--- config.mk ---
export PLATFORM = ihp-sg13g2
export DESIGN_NAME = instruction_fetch_unit
export DESIGN_NICKNAME = d
export VERILOG_FILES = /design/src/rtl/instruction_fetch_unit.sv
export SDC_FILE = /design/constraint.sdc
export NUM_CORES = 1
export LEC_CHECK = 0
export BUFFER_PORTS_ARGS = -buffer_cell sg13g2_buf_2
export CAP_MARGIN = 5
export CORE_MARGIN = 24
export CORE_UTILIZATION = 41
export DETAILED_ROUTE_END_ITERATION = 10
export PLACE_DENSITY = 0.78
export SETUP_SLACK_MARGIN = 0.2
export SYNTH_ARGS = -nofsm -noshare
export SYNTH_HDL_FRONTEND = slang
export SYNTH_SLANG_ARGS = --single-unit
--- constraint.sdc ---
create_clock -name clock -period 1.3 [get_ports clock]
set_input_delay 0.13 -clock clock [delete_from_list [all_inputs] [get_ports clock]]
set_output_delay 0.13 -clock clock [all_outputs]
set_load 0.02 [all_outputs]
--- src/rtl/instruction_fetch_unit.sv ---
`default_nettype none
// ============================================================================
//  Module      : instruction_fetch_unit
//  Description : Read-side initiator for the instruction memory. Holds the PC,
//                drives the memory address, captures the returned word and
//                presents it to decode over a valid/ready handshake. Handles
//                branch redirects and sustains one instruction per cycle.
//  Options     : IFU_HALT_DETECT_EN - when defined, a captured HALT_OPCODE is
//                delivered and then fetch stops until redirect or reset.
//  Revision    : 1.0 - initial release
// ============================================================================
module instruction_fetch_unit #(
    parameter int unsigned              ADDR_WIDTH  = 8,
    parameter int unsigned              DATA_WIDTH  = 8,
    parameter logic [ADDR_WIDTH-1:0]    RESET_PC    = '0,
    parameter logic [DATA_WIDTH-1:0]    HALT_OPCODE = 8'hFF
) (
    input  logic                    clock,
    input  logic                    reset_n,
    input  logic                    fetch_en,
    output logic [ADDR_WIDTH-1:0]   mem_address,
    input  logic [DATA_WIDTH-1:0]   mem_data,
    output logic [DATA_WIDTH-1:0]   instr_out,
    output logic [ADDR_WIDTH-1:0]   instr_pc,
    output logic                    instr_valid,
    input  logic                    instr_ready,
    input  logic                    redirect_valid,
    input  logic [ADDR_WIDTH-1:0]   redirect_target,
    output logic                    halted
);

    // State encoding: START is the single post-reset bubble where the memory
    // settles on the reset PC before the first capture.
    localparam logic [1:0] c_st_start = 2'd0;
    localparam logic [1:0] c_st_run   = 2'd1;
`ifdef IFU_HALT_DETECT_EN
    localparam logic [1:0] c_st_halt  = 2'd2;
`endif

    logic [1:0]             r_state;
    logic [1:0]             w_state_next;
    logic [ADDR_WIDTH-1:0]  r_pc;
    logic [ADDR_WIDTH-1:0]  w_pc_next;
    logic [DATA_WIDTH-1:0]  r_instr_out;
    logic [DATA_WIDTH-1:0]  w_instr_out_next;
    logic [ADDR_WIDTH-1:0]  r_instr_pc;
    logic [ADDR_WIDTH-1:0]  w_instr_pc_next;
    logic                   r_instr_valid;
    logic                   w_instr_valid_next;
    logic                   w_capture;
    logic                   w_accept;
    logic                   w_halt_hit;

    // A new word may be captured only in RUN and only when the output slot is
    // empty or being emptied this cycle.
    assign w_capture = (r_state == c_st_run) && fetch_en
                       && (!r_instr_valid || instr_ready);
    assign w_accept  = r_instr_valid && instr_ready;

`ifdef IFU_HALT_DETECT_EN
    assign w_halt_hit = w_capture && (mem_data == HALT_OPCODE);
`else
    assign w_halt_hit = 1'b0;
    logic [DATA_WIDTH-1:0]  w_unused_halt_opcode;
    assign w_unused_halt_opcode = HALT_OPCODE;
`endif

    // The memory reads whatever the PC register holds; it only moves at posedge.
    assign mem_address = r_pc;
    assign instr_out   = r_instr_out;
    assign instr_pc    = r_instr_pc;
    assign instr_valid = r_instr_valid;

    // State register.
    always_ff @(posedge clock or negedge reset_n) begin
        if (!reset_n) begin
            r_state <= c_st_start;
        end else begin
            r_state <= w_state_next;
        end
    end

    // Next-state logic: redirect wins from any state and always resumes RUN.
    always_comb begin
        w_state_next = r_state;
        if (redirect_valid) begin
            w_state_next = c_st_run;
        end else begin
            case (r_state)
                c_st_start: w_state_next = c_st_run;
`ifdef IFU_HALT_DETECT_EN
                c_st_run:   if (w_halt_hit) w_state_next = c_st_halt;
`endif
                default:    w_state_next = r_state;
            endcase
        end
    end

    // Output/datapath next values. A redirect discards any pending word; the
    // handshake on that word still completes from the decoder's point of view.
    always_comb begin
        w_pc_next          = r_pc;
        w_instr_out_next   = r_instr_out;
        w_instr_pc_next    = r_instr_pc;
        w_instr_valid_next = r_instr_valid;
        if (redirect_valid) begin
            w_pc_next          = redirect_target;
            w_instr_valid_next = 1'b0;
        end else if (w_capture) begin
            w_instr_out_next   = mem_data;
            w_instr_pc_next    = r_pc;
            w_instr_valid_next = 1'b1;
            w_pc_next          = r_pc + 1'b1;   // wraps modulo 2^ADDR_WIDTH
        end else if (w_accept) begin
            w_instr_valid_next = 1'b0;
        end
    end

    // Datapath registers; a stall simply holds every one of them.
    always_ff @(posedge clock or negedge reset_n) begin
        if (!reset_n) begin
            r_pc          <= RESET_PC;
            r_instr_out   <= '0;
            r_instr_pc    <= '0;
            r_instr_valid <= 1'b0;
        end else begin
            r_pc          <= w_pc_next;
            r_instr_out   <= w_instr_out_next;
            r_instr_pc    <= w_instr_pc_next;
            r_instr_valid <= w_instr_valid_next;
        end
    end

`ifdef IFU_HALT_DETECT_EN
    logic r_halted;

    // Halt flag rises with the capture of the halt word and clears on redirect.
    always_ff @(posedge clock or negedge reset_n) begin
        if (!reset_n) begin
            r_halted <= 1'b0;
        end else if (redirect_valid) begin
            r_halted <= 1'b0;
        end else if (w_halt_hit) begin
            r_halted <= 1'b1;
        end
    end

    assign halted = r_halted;
`else
    assign halted = w_halt_hit;
`endif

endmodule
`default_nettype wire

======== Word level (Yosys, flattened, before mapping) ========
Index checks and enable logic that the tools add are counted.
word-level totals
  register bits after elaboration ......... 27
  input bits .............................. 21
operators by class
  bitwise operators ....................... 1
  equal/unequal tests ..................... 1
  add/sub/neg operators ................... 1
  muxes and demuxes ....................... 7
  reductions and logical operators ........ 10
operator list
  kind                                                 count
  2-to-1 mux 8 bit                                     2
  adder 8 x 1 -> 8 bit, second input constant          1
  2-to-1 mux 2 bit                                     2
  nonzero test 2 bit                                   2
  logical AND 1 bit                                    3
  2-to-1 mux 1 bit                                     3
  nonzero test 3 bit                                   1
  equality test 2 x 1 -> 1 bit, second input constant  1
  logical NOT 2 bit                                    1
  AND reduction 2 bit                                  1
  logical NOT 1 bit                                    1
  logical OR 1 bit                                     1
  NOT 1 bit                                            1

======== Depth between registers and ports, before layout ========
Gate-level depths: netlist (run 1).
  word-level depth ........................ 5
  depth in mapped cells ................... 5
  depth with buffers taken out ............ 4

======== Worst setup path before layout (run 1) ========
OpenSTA, ideal clock, no wires.
  path kind ............................... register -> register
  from .................................... register r_pc[2] (netlist: mem_address[2])
  to ...................................... register r_pc[5] (netlist: mem_address[5])
  cell stages (with the launch flop) ...... 5
  slack ................................... 0.340 ns
  path buffers ............................ 0
  clock period less this slack ............ 0.960 ns
  arrival ................................. 0.835 ns
  setup time .............................. 0.125 ns
  required time ........................... 1.175 ns
  cells stage by stage .................... dfrbpq_1 > and4_1 > and4_1 > a21o_1 > nand3_1
on the way
  word-level cells in the longest chain between the ends .. 3
RTL lines
  element                 RTL line  text
  start, declared         42        logic [ADDR_WIDTH-1:0] r_pc;
  start signal, assigned  127       r_pc <= w_pc_next;
  adder 8 x 1 -> 8 bit    113       w_pc_next = r_pc + 1'b1;
  2-to-1 mux 8 bit        109       end else if (w_capture) begin
  2-to-1 mux 8 bit        106       if (redirect_valid) begin
No other way between the ends. The select of a mux whose other input is x is not followed.
A chain may end at the register's enable or synchronous reset.

======== Final worst setup path (run 1) ========
  from .................................... register r_state[0]
  to ...................................... register r_instr_pc[1] (netlist: instr_pc[1])
on the way
  word-level cells in the longest chain between the ends .. 4
RTL lines
  element                        RTL line  text
  start, declared                40        logic [1:0] r_state;
  start signal, assigned         77        r_state <= c_st_start;
  start signal, assigned         79        r_state <= w_state_next;
  equality test 2 x 1 -> 1 bit   56        assign w_capture = (r_state == c_st_run) && fetch_en
  logical AND 1 bit              56
  logical AND 1 bit              57        && (!r_instr_valid || instr_ready);
  AND reduction 2 bit (no line)  --
  end signal, assigned           129       r_instr_pc <= w_instr_pc_next;
  end, declared                  46        logic [ADDR_WIDTH-1:0] r_instr_pc;
No other way between the ends.

==> reports/qor.csv, run 1 <==
stage,metric,value,unit
status,status,"complete, no violations",
worst_setup_path,r2r endpoint,instr_pc[1],
power_and_ir_drop,Logic pwr share,17.8,%
power_and_ir_drop,"Power, Total",0.00197,W
power_and_ir_drop,Reg power frac,66.4,%
worst_setup_path,Setup crit end,instr_pc[1],
synthesis,top cell type's share of synthesized area,59.7,%
floorplan,die width,120,µm
worst_setup_path,R2R setup slack,0.26,ns
worst_setup_path,crit path max fanout,6,
place,dpl hpwl,3830,µm
route,Post-route DRC,0,
sta,RSZ-0062 raised after global routing,true,
power_and_ir_drop,Lkg Pwr,157,nW
sta,final setup fails,0,
clocking,H-tree depth,2,
synthesis,simple-gate share of the synthesized area,14.6,%
worst_setup_path,Startpoint Class,flop,
worst_setup_path,CP max-delay cell,dfrbpq_1,
place,Port Buffer Count,45,
global_route,antenna violations before repair,0,
synthesis,Yosys cell types,26,
route,drt total wl,4580,µm
synthesis,Mapped Area,2130,µm²
floorplan,Core Region,4900,µm²
power_and_ir_drop,switch share,20.6,%
floorplan,Initial Utilization,43.5,%
synthesis,synthesis warning total,1,
clocking,CTS Hold Buffers Added,0,
cells_and_area,fin util,54.2,%
sta,Worst Hold Margin,0.0992,ns
synthesis,syn_area_per_cell,21.8,µm²
synthesis,Area contributors post-synth,"dfrbpq_1 (60%), mux2_1 (8.5%), mux2_2 (5.6%)",
floorplan,I/O pins,47,
clocking,CTS tree,done,
clocking,Root Driver,buf_4,
floorplan,Die Y,120,µm
synthesis,main combinational cell family by area after synthesis,simple AND/OR/NAND/NOR gates,
clocking,postcts setup bufs,0,
route,Post-DRT Antenna Nets,0,
route,Vias per Instance,5.43,
worst_setup_path,CP required,1.37,ns
sta,period utilization,80.0,%
worst_setup_path,worst path cell trace,nand2_2 -> nand2b_2 -> nor2_2 -> buf_1 -> mux2_1,
cells_and_area,most frequent cells in the layout,"buf_2 (47), dfrbpq_1 (26), mux2_1 (10)",
cells_and_area,area grow syn2layout,24.6,%
place,routability cong.,0.585,
cells_and_area,n_diodes,0,
route,drt first pass iters,4,
cells_and_area,fill cell count,269,
global_route,GR Overflow Total,0,
power_and_ir_drop,Int Pwr,0.00156,W
global_route,vias in the first global route,907,
cells_and_area,nets@finish,177,
synthesis,Yosys reg bits,26,
synthesis,area fraction in compound gates after synthesis,4.60,%
flow_run,Max Cap Viol,0,
worst_setup_path,crit path kind,flop to flop,
sta,final setup margin,0.260,ns
worst_setup_path,"Data arrival, critical path",1.11,ns
place,Setup Slack @ Placement,0.249,ns
sta,Final Hold Viols,0,
clocking,clock latency on the worst-skew pair,0.19,ns
sta,max-fanout violation count,0,
cells_and_area,share of cells above drive strength 1,40.4,%
synthesis,Syn Nets,119,
hold_path,hold crit path type,input port to flop,
clocking,TritonCTS Buffers,5,
worst_setup_path,FF-to-FF path depth,5,
cells_and_area,"most common cell after layout, fill and taps aside",buf_2,
floorplan,tap cells,0,
sta,Worst-Margin Slew,0.211,ns
floorplan,Die Footprint,14400,µm²
global_route,Total GRT Usage,4.51,%
route,Routed WL per cell,29.3,µm
clocking,clk buf depth,2,
power_and_ir_drop,Psw,0.000407,W
synthesis,register area share after synthesis,59.7,%
synthesis,Cells after Synth,98,
worst_setup_path,CP endpoint kind,flop,
route,vias,847,
worst_setup_path,Crit Reg-Reg Startpoint,r_state[0],
synthesis,xor-xnor portion of the synthesized cell area,3.40,%
sta,setup TNS,0,ns
synthesis,mux share of post-synthesis cell area,14.1,%
global_route,global-route wire length before repair,6690,µm
sta,fin crit period,1.04,ns
worst_setup_path,Slowest Stage Delay on Critical Path,0.23,ns
worst_setup_path,worst setup path start,r_state[0],
sta,Pins Over Slew Limit,0,
sta,skew final,0.00516,ns
global_route,largest net degree at the start of global routing,9,
clocking,clock slew at reported path FFs,0.05,ns
sta,Max Freq,962,MHz
power_and_ir_drop,power per cell area,742,nW/µm²
route,drt initial violations,50,
power_and_ir_drop,VDD IR-drop max,1730,µV
clocking,Sink Count,26,
power_and_ir_drop,clock group share of total power,15.8,%
sta,Rel. slew slack,91.6,%
synthesis,most area-hungry cell type in the Yosys netlist,dfrbpq_1,
floorplan,Placement Rows,18,
==> critical path, delay by kind of cell (launching register included) <==
kind,cells,cell delay [ns]
AND/OR/NAND/NOR,3,0.34
buffers and inverters,1,0.16
multiplexers,1,0.18
flip-flops,1,0.23
==> sequential cells by signal, indices dropped and copies added (netlist names) <==
register	cells
mem_address	8
instr_valid	1
instr_out	8
r_state	1
instr_pc	8
==> metal layers <==
layer / global-route usage (%) / up-vias / wire length (µm)
Metal5: 0 / - / 0
Metal4: 0 / 0 / 36
Metal3: 7.07 / 9 / 2020
Metal2: 11.5 / 362 / 2520
Metal1: - / 476 / -
==> cell usage after synthesis <==
| cell type | instances |
|---|---|
| a21o_1 | 2 |
| a21oi_1 | 2 |
| and4_1 | 2 |
| buf_1 | 3 |
| buf_8 | 1 |
| dfrbpq_1 | 26 |
| inv_1 | 3 |
| mux2_1 | 10 |
| mux2_2 | 6 |
| nand2_1 | 8 |
| nand2_2 | 1 |
| nand2b_1 | 2 |
| nand2b_2 | 2 |
| nand3_1 | 6 |
| nand4_1 | 2 |
| nor2_1 | 1 |
| nor2_2 | 1 |
| nor2b_1 | 2 |
| nor3_1 | 3 |
| nor4_1 | 1 |
| o21ai_1 | 6 |
| or4_1 | 1 |
| tiehi | 1 |
| tielo | 1 |
| xnor2_1 | 3 |
| xor2_1 | 2 |
==> worst min path at each step <==
| stage | start | to | slack (ns) | cells after the start |
|---|---|---|---|---|
| 6_report | redirect_target[3] | mem_address[3] | 0.1 | 3 |
| 4_1_cts | redirect_target[3] | mem_address[3] | 0.09 | 3 |
| 2_1_floorplan | reset_n | instr_out[0] | 0.23 | 0 |
| 3_3_place_gp | redirect_target[4] | mem_address[4] | 0.29 | 3 |
| 3_5_place_dp | redirect_target[3] | mem_address[3] | 0.30 | 3 |
| 5_1_grt | redirect_target[1] | mem_address[1] | 0.09 | 3 |
==> power by group through the flow <==
stage | sequential [W] | combinational, W | clock, W
5_1_grt | 0.00132 | 0.000381 | 0.000351
2_1_floorplan | 0.00138 | 0.000116 | 0
3_5_place_dp | 0.00132 | 0.000358 | 0
3_3_place_gp | 0.00132 | 0.000350 | 0
6_report | 0.00131 | 0.000351 | 0.000311
4_1_cts | 0.00131 | 0.000359 | 0.000318
==> area by class of cell <==
class / instances / area, µm² / share of cell area [%]
Sequential cell: 26 / 1270 / 48.0
Tie cell: 2 / 14.5 / 0.546
Inverter: 3 / 16.3 / 0.615
Multi-Input combinational cell: 63 / 784 / 29.5
Clock buffer: 5 / 72.6 / 2.73
Clock inverter: 2 / 10.9 / 0.410
Timing Repair Buffer: 55 / 484 / 18.2
==> through the flow <==
stage	area (µm²)	std cells
after floorplan	2130	98
after detailed placement	2570	149
after CTS	2650	156
after global routing	2660	156
final	2660	156
after global placement	2570	149
==> kinds of logic after synthesis <==
kind of cell,after synthesis
other,2
multiplexers,16
XOR/XNOR,5
AO/OA/AOI/OAI,10
buffers and inverters,7
flip-flops,26
AND/OR/NAND/NOR,32
==> what timing repair did <==
item | in CTS | in global routing
endpoints found under the hold margin | 0 | 0
endpoints found under the setup margin | 0 | 9
resized for setup | 0 | 3
No activity file was read; power rests on OpenSTA's default activity.
==> run 2, diff against run 1 <==
clock period = 1 ns   (was 1.3 ns; I/O delays follow)
==> run 2 against run 1 <==
Net effect:
- clock power is 31% higher
- wire length decreased by 0.94%
- flip-flop and latch count unchanged
- critical path type unchanged
==> reports/qor.csv, run 2 (same netlist as run 1, synthesis figures left out) <==
stage,metric,value,unit
sta,Pins Over Slew Limit,0,
worst_setup_path,Startpoint Class,flop,
clocking,clock latency on the worst-skew pair,0.19,ns
route,drt first pass iters,4,
worst_setup_path,CP max-delay cell,and4_2,
cells_and_area,share of cells above drive strength 1,44.8,%
route,Post-route DRC,0,
power_and_ir_drop,"Power, Total",0.00259,W
power_and_ir_drop,Psw,0.000525,W
sta,Final Hold Viols,0,
worst_setup_path,crit path kind,flop to flop,
status,status,"complete, no violations",
route,drt initial violations,39,
global_route,antenna violations before repair,0,
clocking,CTS tree,done,
cells_and_area,multi-input logic area,806,µm²
floorplan,tap cells,0,
global_route,global-route wire length before repair,6650,µm
cells_and_area,nets@finish,183,
cells_and_area,flip-flop and latch area,1280,µm²
cells_and_area,fill cell count,264,
worst_setup_path,CP required,1.06,ns
clocking,clk buf depth,2,
sta,RSZ-0062 raised after global routing,true,
power_and_ir_drop,VDD IR-drop max,5530,µV
hold_path,hold crit path type,input port to flop,
route,Vias per Instance,5.57,
clocking,Root Driver,buf_4,
floorplan,Die Y,120,µm
flow_run,Max Cap Viol,0,
cells_and_area,most frequent cells in the layout,"buf_2 (47), dfrbpq_1 (21), buf_1 (13)",
sta,final setup fails,0,
floorplan,Placement Rows,18,
worst_setup_path,worst setup path start,mem_address[0],
sta,setup TNS,0,ns
cells_and_area,area grow syn2layout,30.0,%
floorplan,Core Region,4900,µm²
hold_path,Worst Hold Launch,redirect_target[0],
power_and_ir_drop,clock group share of total power,15.7,%
global_route,vias in the first global route,939,
floorplan,die width,120,µm
sta,Worst-Margin Slew,0.219,ns
worst_setup_path,"Data arrival, critical path",0.99,ns
power_and_ir_drop,Reg power frac,65.4,%
clocking,Sink Count,26,
worst_setup_path,CP endpoint kind,flop,
worst_setup_path,crit path max fanout,5,
route,Routed WL per cell,27.8,µm
sta,period utilization,92.3,%
route,vias,908,
power_and_ir_drop,Int Pwr,0.00206,W
sta,fin crit period,0.923,ns
worst_setup_path,worst path cell trace,and4_1 -> and4_2 -> a21o_1 -> nand3_1,
floorplan,I/O pins,47,
power_and_ir_drop,Lkg Pwr,151,nW
clocking,clock slew at reported path FFs,0.05,ns
clocking,H-tree depth,2,
global_route,largest net degree at the start of global routing,9,
place,Port Buffer Count,45,
power_and_ir_drop,Logic pwr share,18.9,%
place,dpl hpwl,3610,µm
floorplan,Initial Utilization,43.5,%
floorplan,Die Footprint,14400,µm²
sta,Max Freq,1080,MHz
sta,max-fanout violation count,0,
route,drt total wl,4530,µm
place,routability cong.,0.551,
sta,Rel. slew slack,91.3,%
route,Post-DRT Antenna Nets,0,
cells_and_area,"most common cell after layout, fill and taps aside",buf_2,
sta,skew final,0.0102,ns
power_and_ir_drop,power per cell area,934,nW/µm²
worst_setup_path,Crit Reg-Reg Startpoint,mem_address[0],
global_route,GR Overflow Total,0,
clocking,TritonCTS Buffers,5,
cells_and_area,n_diodes,0,
worst_setup_path,Slowest Stage Delay on Critical Path,0.21,ns
global_route,Total GRT Usage,4.37,%
power_and_ir_drop,switch share,20.3,%
worst_setup_path,R2R setup slack,0.08,ns
run 2: changes by cell type in the layout (fill, tap and decap cells not counted):
| cell | delta |
|---|---|
| buf_1 | +5 |
| buf_8 | +2 |
| dfrbpq_1 | -5 |
| dfrbpq_2 | +5 |
| nand2_1 | -1 |
| nand2_2 | +1 |
| nor3_1 | -1 |
| nor3_2 | +1 |
| nor4_1 | -1 |
| nor4_2 | +1 |
run 2: metal layers:
metal   GRT usage [%]  wire [µm]
Metal2           11.3       2510
Metal3           6.71       1970
Metal4              0         55
Metal5              0          0
run 2: power groups by stage:
stage               clock [W]  sequential [W]  combinational (W)
finish               0.000407         0.00169           0.000489
detailed placement          0         0.00172           0.000472
global placement            0         0.00171           0.000464
global route         0.000453         0.00171           0.000533
floorplan                   0         0.00181           0.000150
CTS                  0.000421         0.00169           0.000501
run 2: timing repair:
action,in CTS,in global routing
resized for setup,10,0
hold buffers,0,0
gates cloned,0,0
pin swaps,6,1
setup buffers,6,0
setup endpoints to repair,22,23
run 2: worst max-delay path, delay by kind of cell (launching register included):
family | cells | cell delay [ns]
simple gates | 3 | 0.47
compound gates | 1 | 0.13
flops | 1 | 0.19
run 2: path summary, 6_finish.rpt:
check	end	depth (start not counted)
max	mem_address[6]	4
min	mem_address[0]	3
max reg2reg	mem_address[6]	4
min reg2reg	instr_pc[1]	1
max in group asynchronous	instr_out[0]	2
min in group asynchronous	mem_address[2]	2
run 2: final cells by class:
cell class	count	share of cell area [%]
flip-flops and latches	26	46.3
clock buffers	6	2.88
inverters	3	0.589
repair buffers	61	20.2
tie cells	2	0.524
multi-input cells	63	29.1
clock inverters	2	0.393
run 2: stage by stage:
step	cell area (µm²)	setup WS [ns]	hold WS, ns	std cells	util [%]
CTS	2770	0.0995	0.0596	163	56.6
detailed placement	2580	0.0377	0.272	149	52.6
floorplan	2140	0.0566	0.197	98	-
finish	2770	0.0771	0.0697	163	56.6
global placement	2580	0.0830	0.266	149	52.6
global route	2770	0.0419	0.0569	163	56.6
==> run 3, diff against run 2 <==
CORE_ASPECT_RATIO = 0.75   (was default)
PLACE_DENSITY = 0.68   (was 0.78)
==> run 3 against run 2 <==
Net effect:
- power grew 1.5%
- design area is 2.9% higher
- clock power up 2%
- clock skew is 0.0047 ns lower
- die area increased by 0.50%
- critical path type unchanged
==> reports/qor.csv, run 3 (same netlist as run 1, synthesis figures left out) <==
stage,metric,value,unit
sta,skew final,0.00541,ns
cells_and_area,nets@finish,189,
flow_run,Max Cap Viol,0,
hold_path,hold crit path type,input port to flop,
sta,fin crit period,0.902,ns
clocking,TritonCTS Buffers,5,
place,routability cong.,0.519,
cells_and_area,post-route cell area,2850,µm²
clocking,CTS tree,done,
place,Setup Slack @ Placement,0.0482,ns
cells_and_area,"most common cell after layout, fill and taps aside",buf_2,
sta,RSZ-0062 raised after global routing,true,
clocking,Root Driver,buf_4,
sta,final setup fails,0,
floorplan,tap cells,0,
global_route,vias in the first global route,950,
sta,Rel. slew slack,91.7,%
global_route,largest net degree at the start of global routing,9,
worst_setup_path,CP top delay family,simple AND/OR/NAND/NOR gates,
place,Port Buffer Count,45,
floorplan,Die Y,110,µm
worst_setup_path,CP required,1.07,ns
place,dpl hpwl,3730,µm
worst_setup_path,worst path cell trace,and4_1 -> nand4_1 -> or4_1 -> nand3_1,
floorplan,die width,131,µm
global_route,Total GRT Usage,4.38,%
worst_setup_path,crit path max fanout,2,
route,Vias per Instance,5.35,
sta,Worst-Margin Slew,0.208,ns
floorplan,Placement Rows,15,
worst_setup_path,crit path kind,flop to flop,
global_route,antenna violations before repair,0,
clocking,clk buf depth,2,
worst_setup_path,worst path bufs/invs,0,
cells_and_area,fin util,60.5,%
clocking,Sink Count,26,
floorplan,Die Footprint,14500,µm²
route,drt total wl,4700,µm
power_and_ir_drop,VDD IR-drop max,6260,µV
cells_and_area,n_diodes,0,
global_route,GR Overflow Total,0,
route,drt first pass iters,4,
sta,Final Hold Viols,0,
floorplan,I/O pins,47,
power_and_ir_drop,power per cell area,922,nW/µm²
clocking,H-tree depth,2,
sta,Worst Hold Margin,0.0662,ns
place,placed cell area,2590,µm²
clocking,clock slew at reported path FFs,0.05,ns
floorplan,Initial Utilization,45.3,%
worst_setup_path,CP endpoint kind,flop,
sta,Pins Over Slew Limit,0,
route,Post-route DRC,0,
route,vias,904,
route,Post-DRT Antenna Nets,0,
worst_setup_path,"Data arrival, critical path",0.97,ns
sta,Max Freq,1110,MHz
route,drt initial violations,56,
worst_setup_path,Slowest Stage Delay on Critical Path,0.20,ns
route,Routed WL per cell,27.8,µm
cells_and_area,most frequent cells in the layout,"buf_2 (49), dfrbpq_1 (21), buf_1 (15)",
sta,setup TNS,0,ns
cells_and_area,share of cells above drive strength 1,45.6,%
sta,max-fanout violation count,0,
global_route,global-route wire length before repair,6840,µm
floorplan,Core Region,4710,µm²
clocking,clock latency on the worst-skew pair,0.20,ns
sta,period utilization,90.2,%
worst_setup_path,CP max-delay cell,dfrbpq_2,
power_and_ir_drop,Lkg Pwr,137,nW
status,status,"complete, no violations",
sta,final setup margin,0.0984,ns
cells_and_area,area grow syn2layout,33.7,%
worst_setup_path,Startpoint Class,flop,
run 3: final cells by class:
type                    instances  area (µm²)
fillers                       238        1860
flip-flops and latches         26        1280
multi-input cells              63         806
repair buffers                 67         640
clock buffers                   6        79.8
inverters                       3        16.3
tie cells                       2        14.5
clock inverters                 2        10.9
run 3: power breakdown:
group / internal (W) / switching [W]
sequential: 0.00162 / 0.0000712
combinational: 0.000261 / 0.000255
clock: 0.000202 / 0.000214
total: 0.00209 / 0.000541
run 3: metal layers:
| layer | up-vias | global-route usage [%] | routed length [µm] |
|---|---|---|---|
| Metal1 | 503 | - | - |
| Metal2 | 381 | 11.5 | 2730 |
| Metal3 | 20 | 6.58 | 1880 |
| Metal4 | 0 | 0 | 85 |
| Metal5 | - | 0 | 0 |
run 3: per-stage QoR:
stage,power [W],instances
after detailed placement,0.00219,150
after global placement,0.00218,150
after floorplan,0.00196,98
final,0.00263,169
after CTS,0.00263,164
after global routing,0.00275,169
run 3: worst reg2reg max path: cells and delay by family (launching register included):
kind,cells,stage delay [ns]
simple gates,4,0.58
flops,1,0.20
run 3: path summary, 6_finish.rpt:
| check | start | end | slack [ns] | cells past startpoint |
|---|---|---|---|---|
| worst max-delay path | mem_address[0] | mem_address[7] | 0.1 | 4 |
| worst min-delay path | redirect_target[1] | mem_address[1] | 0.07 | 3 |
| worst max register to register | mem_address[0] | mem_address[7] | 0.1 | 4 |
| worst min register to register | instr_pc[6] | instr_pc[6] | 0.32 | 1 |
| max in group asynchronous | reset_n | instr_out[1] | 0.58 | 2 |
| min in group asynchronous | reset_n | mem_address[6] | 0.13 | 1 |
run 3: timing repair:
item	4_1_cts	5_1_grt
cloned	0	0
gates resized for setup	9	7
setup buffers	6	5
setup endpoints to repair	22	22
pin swaps	6	4
hold buffers	0	0
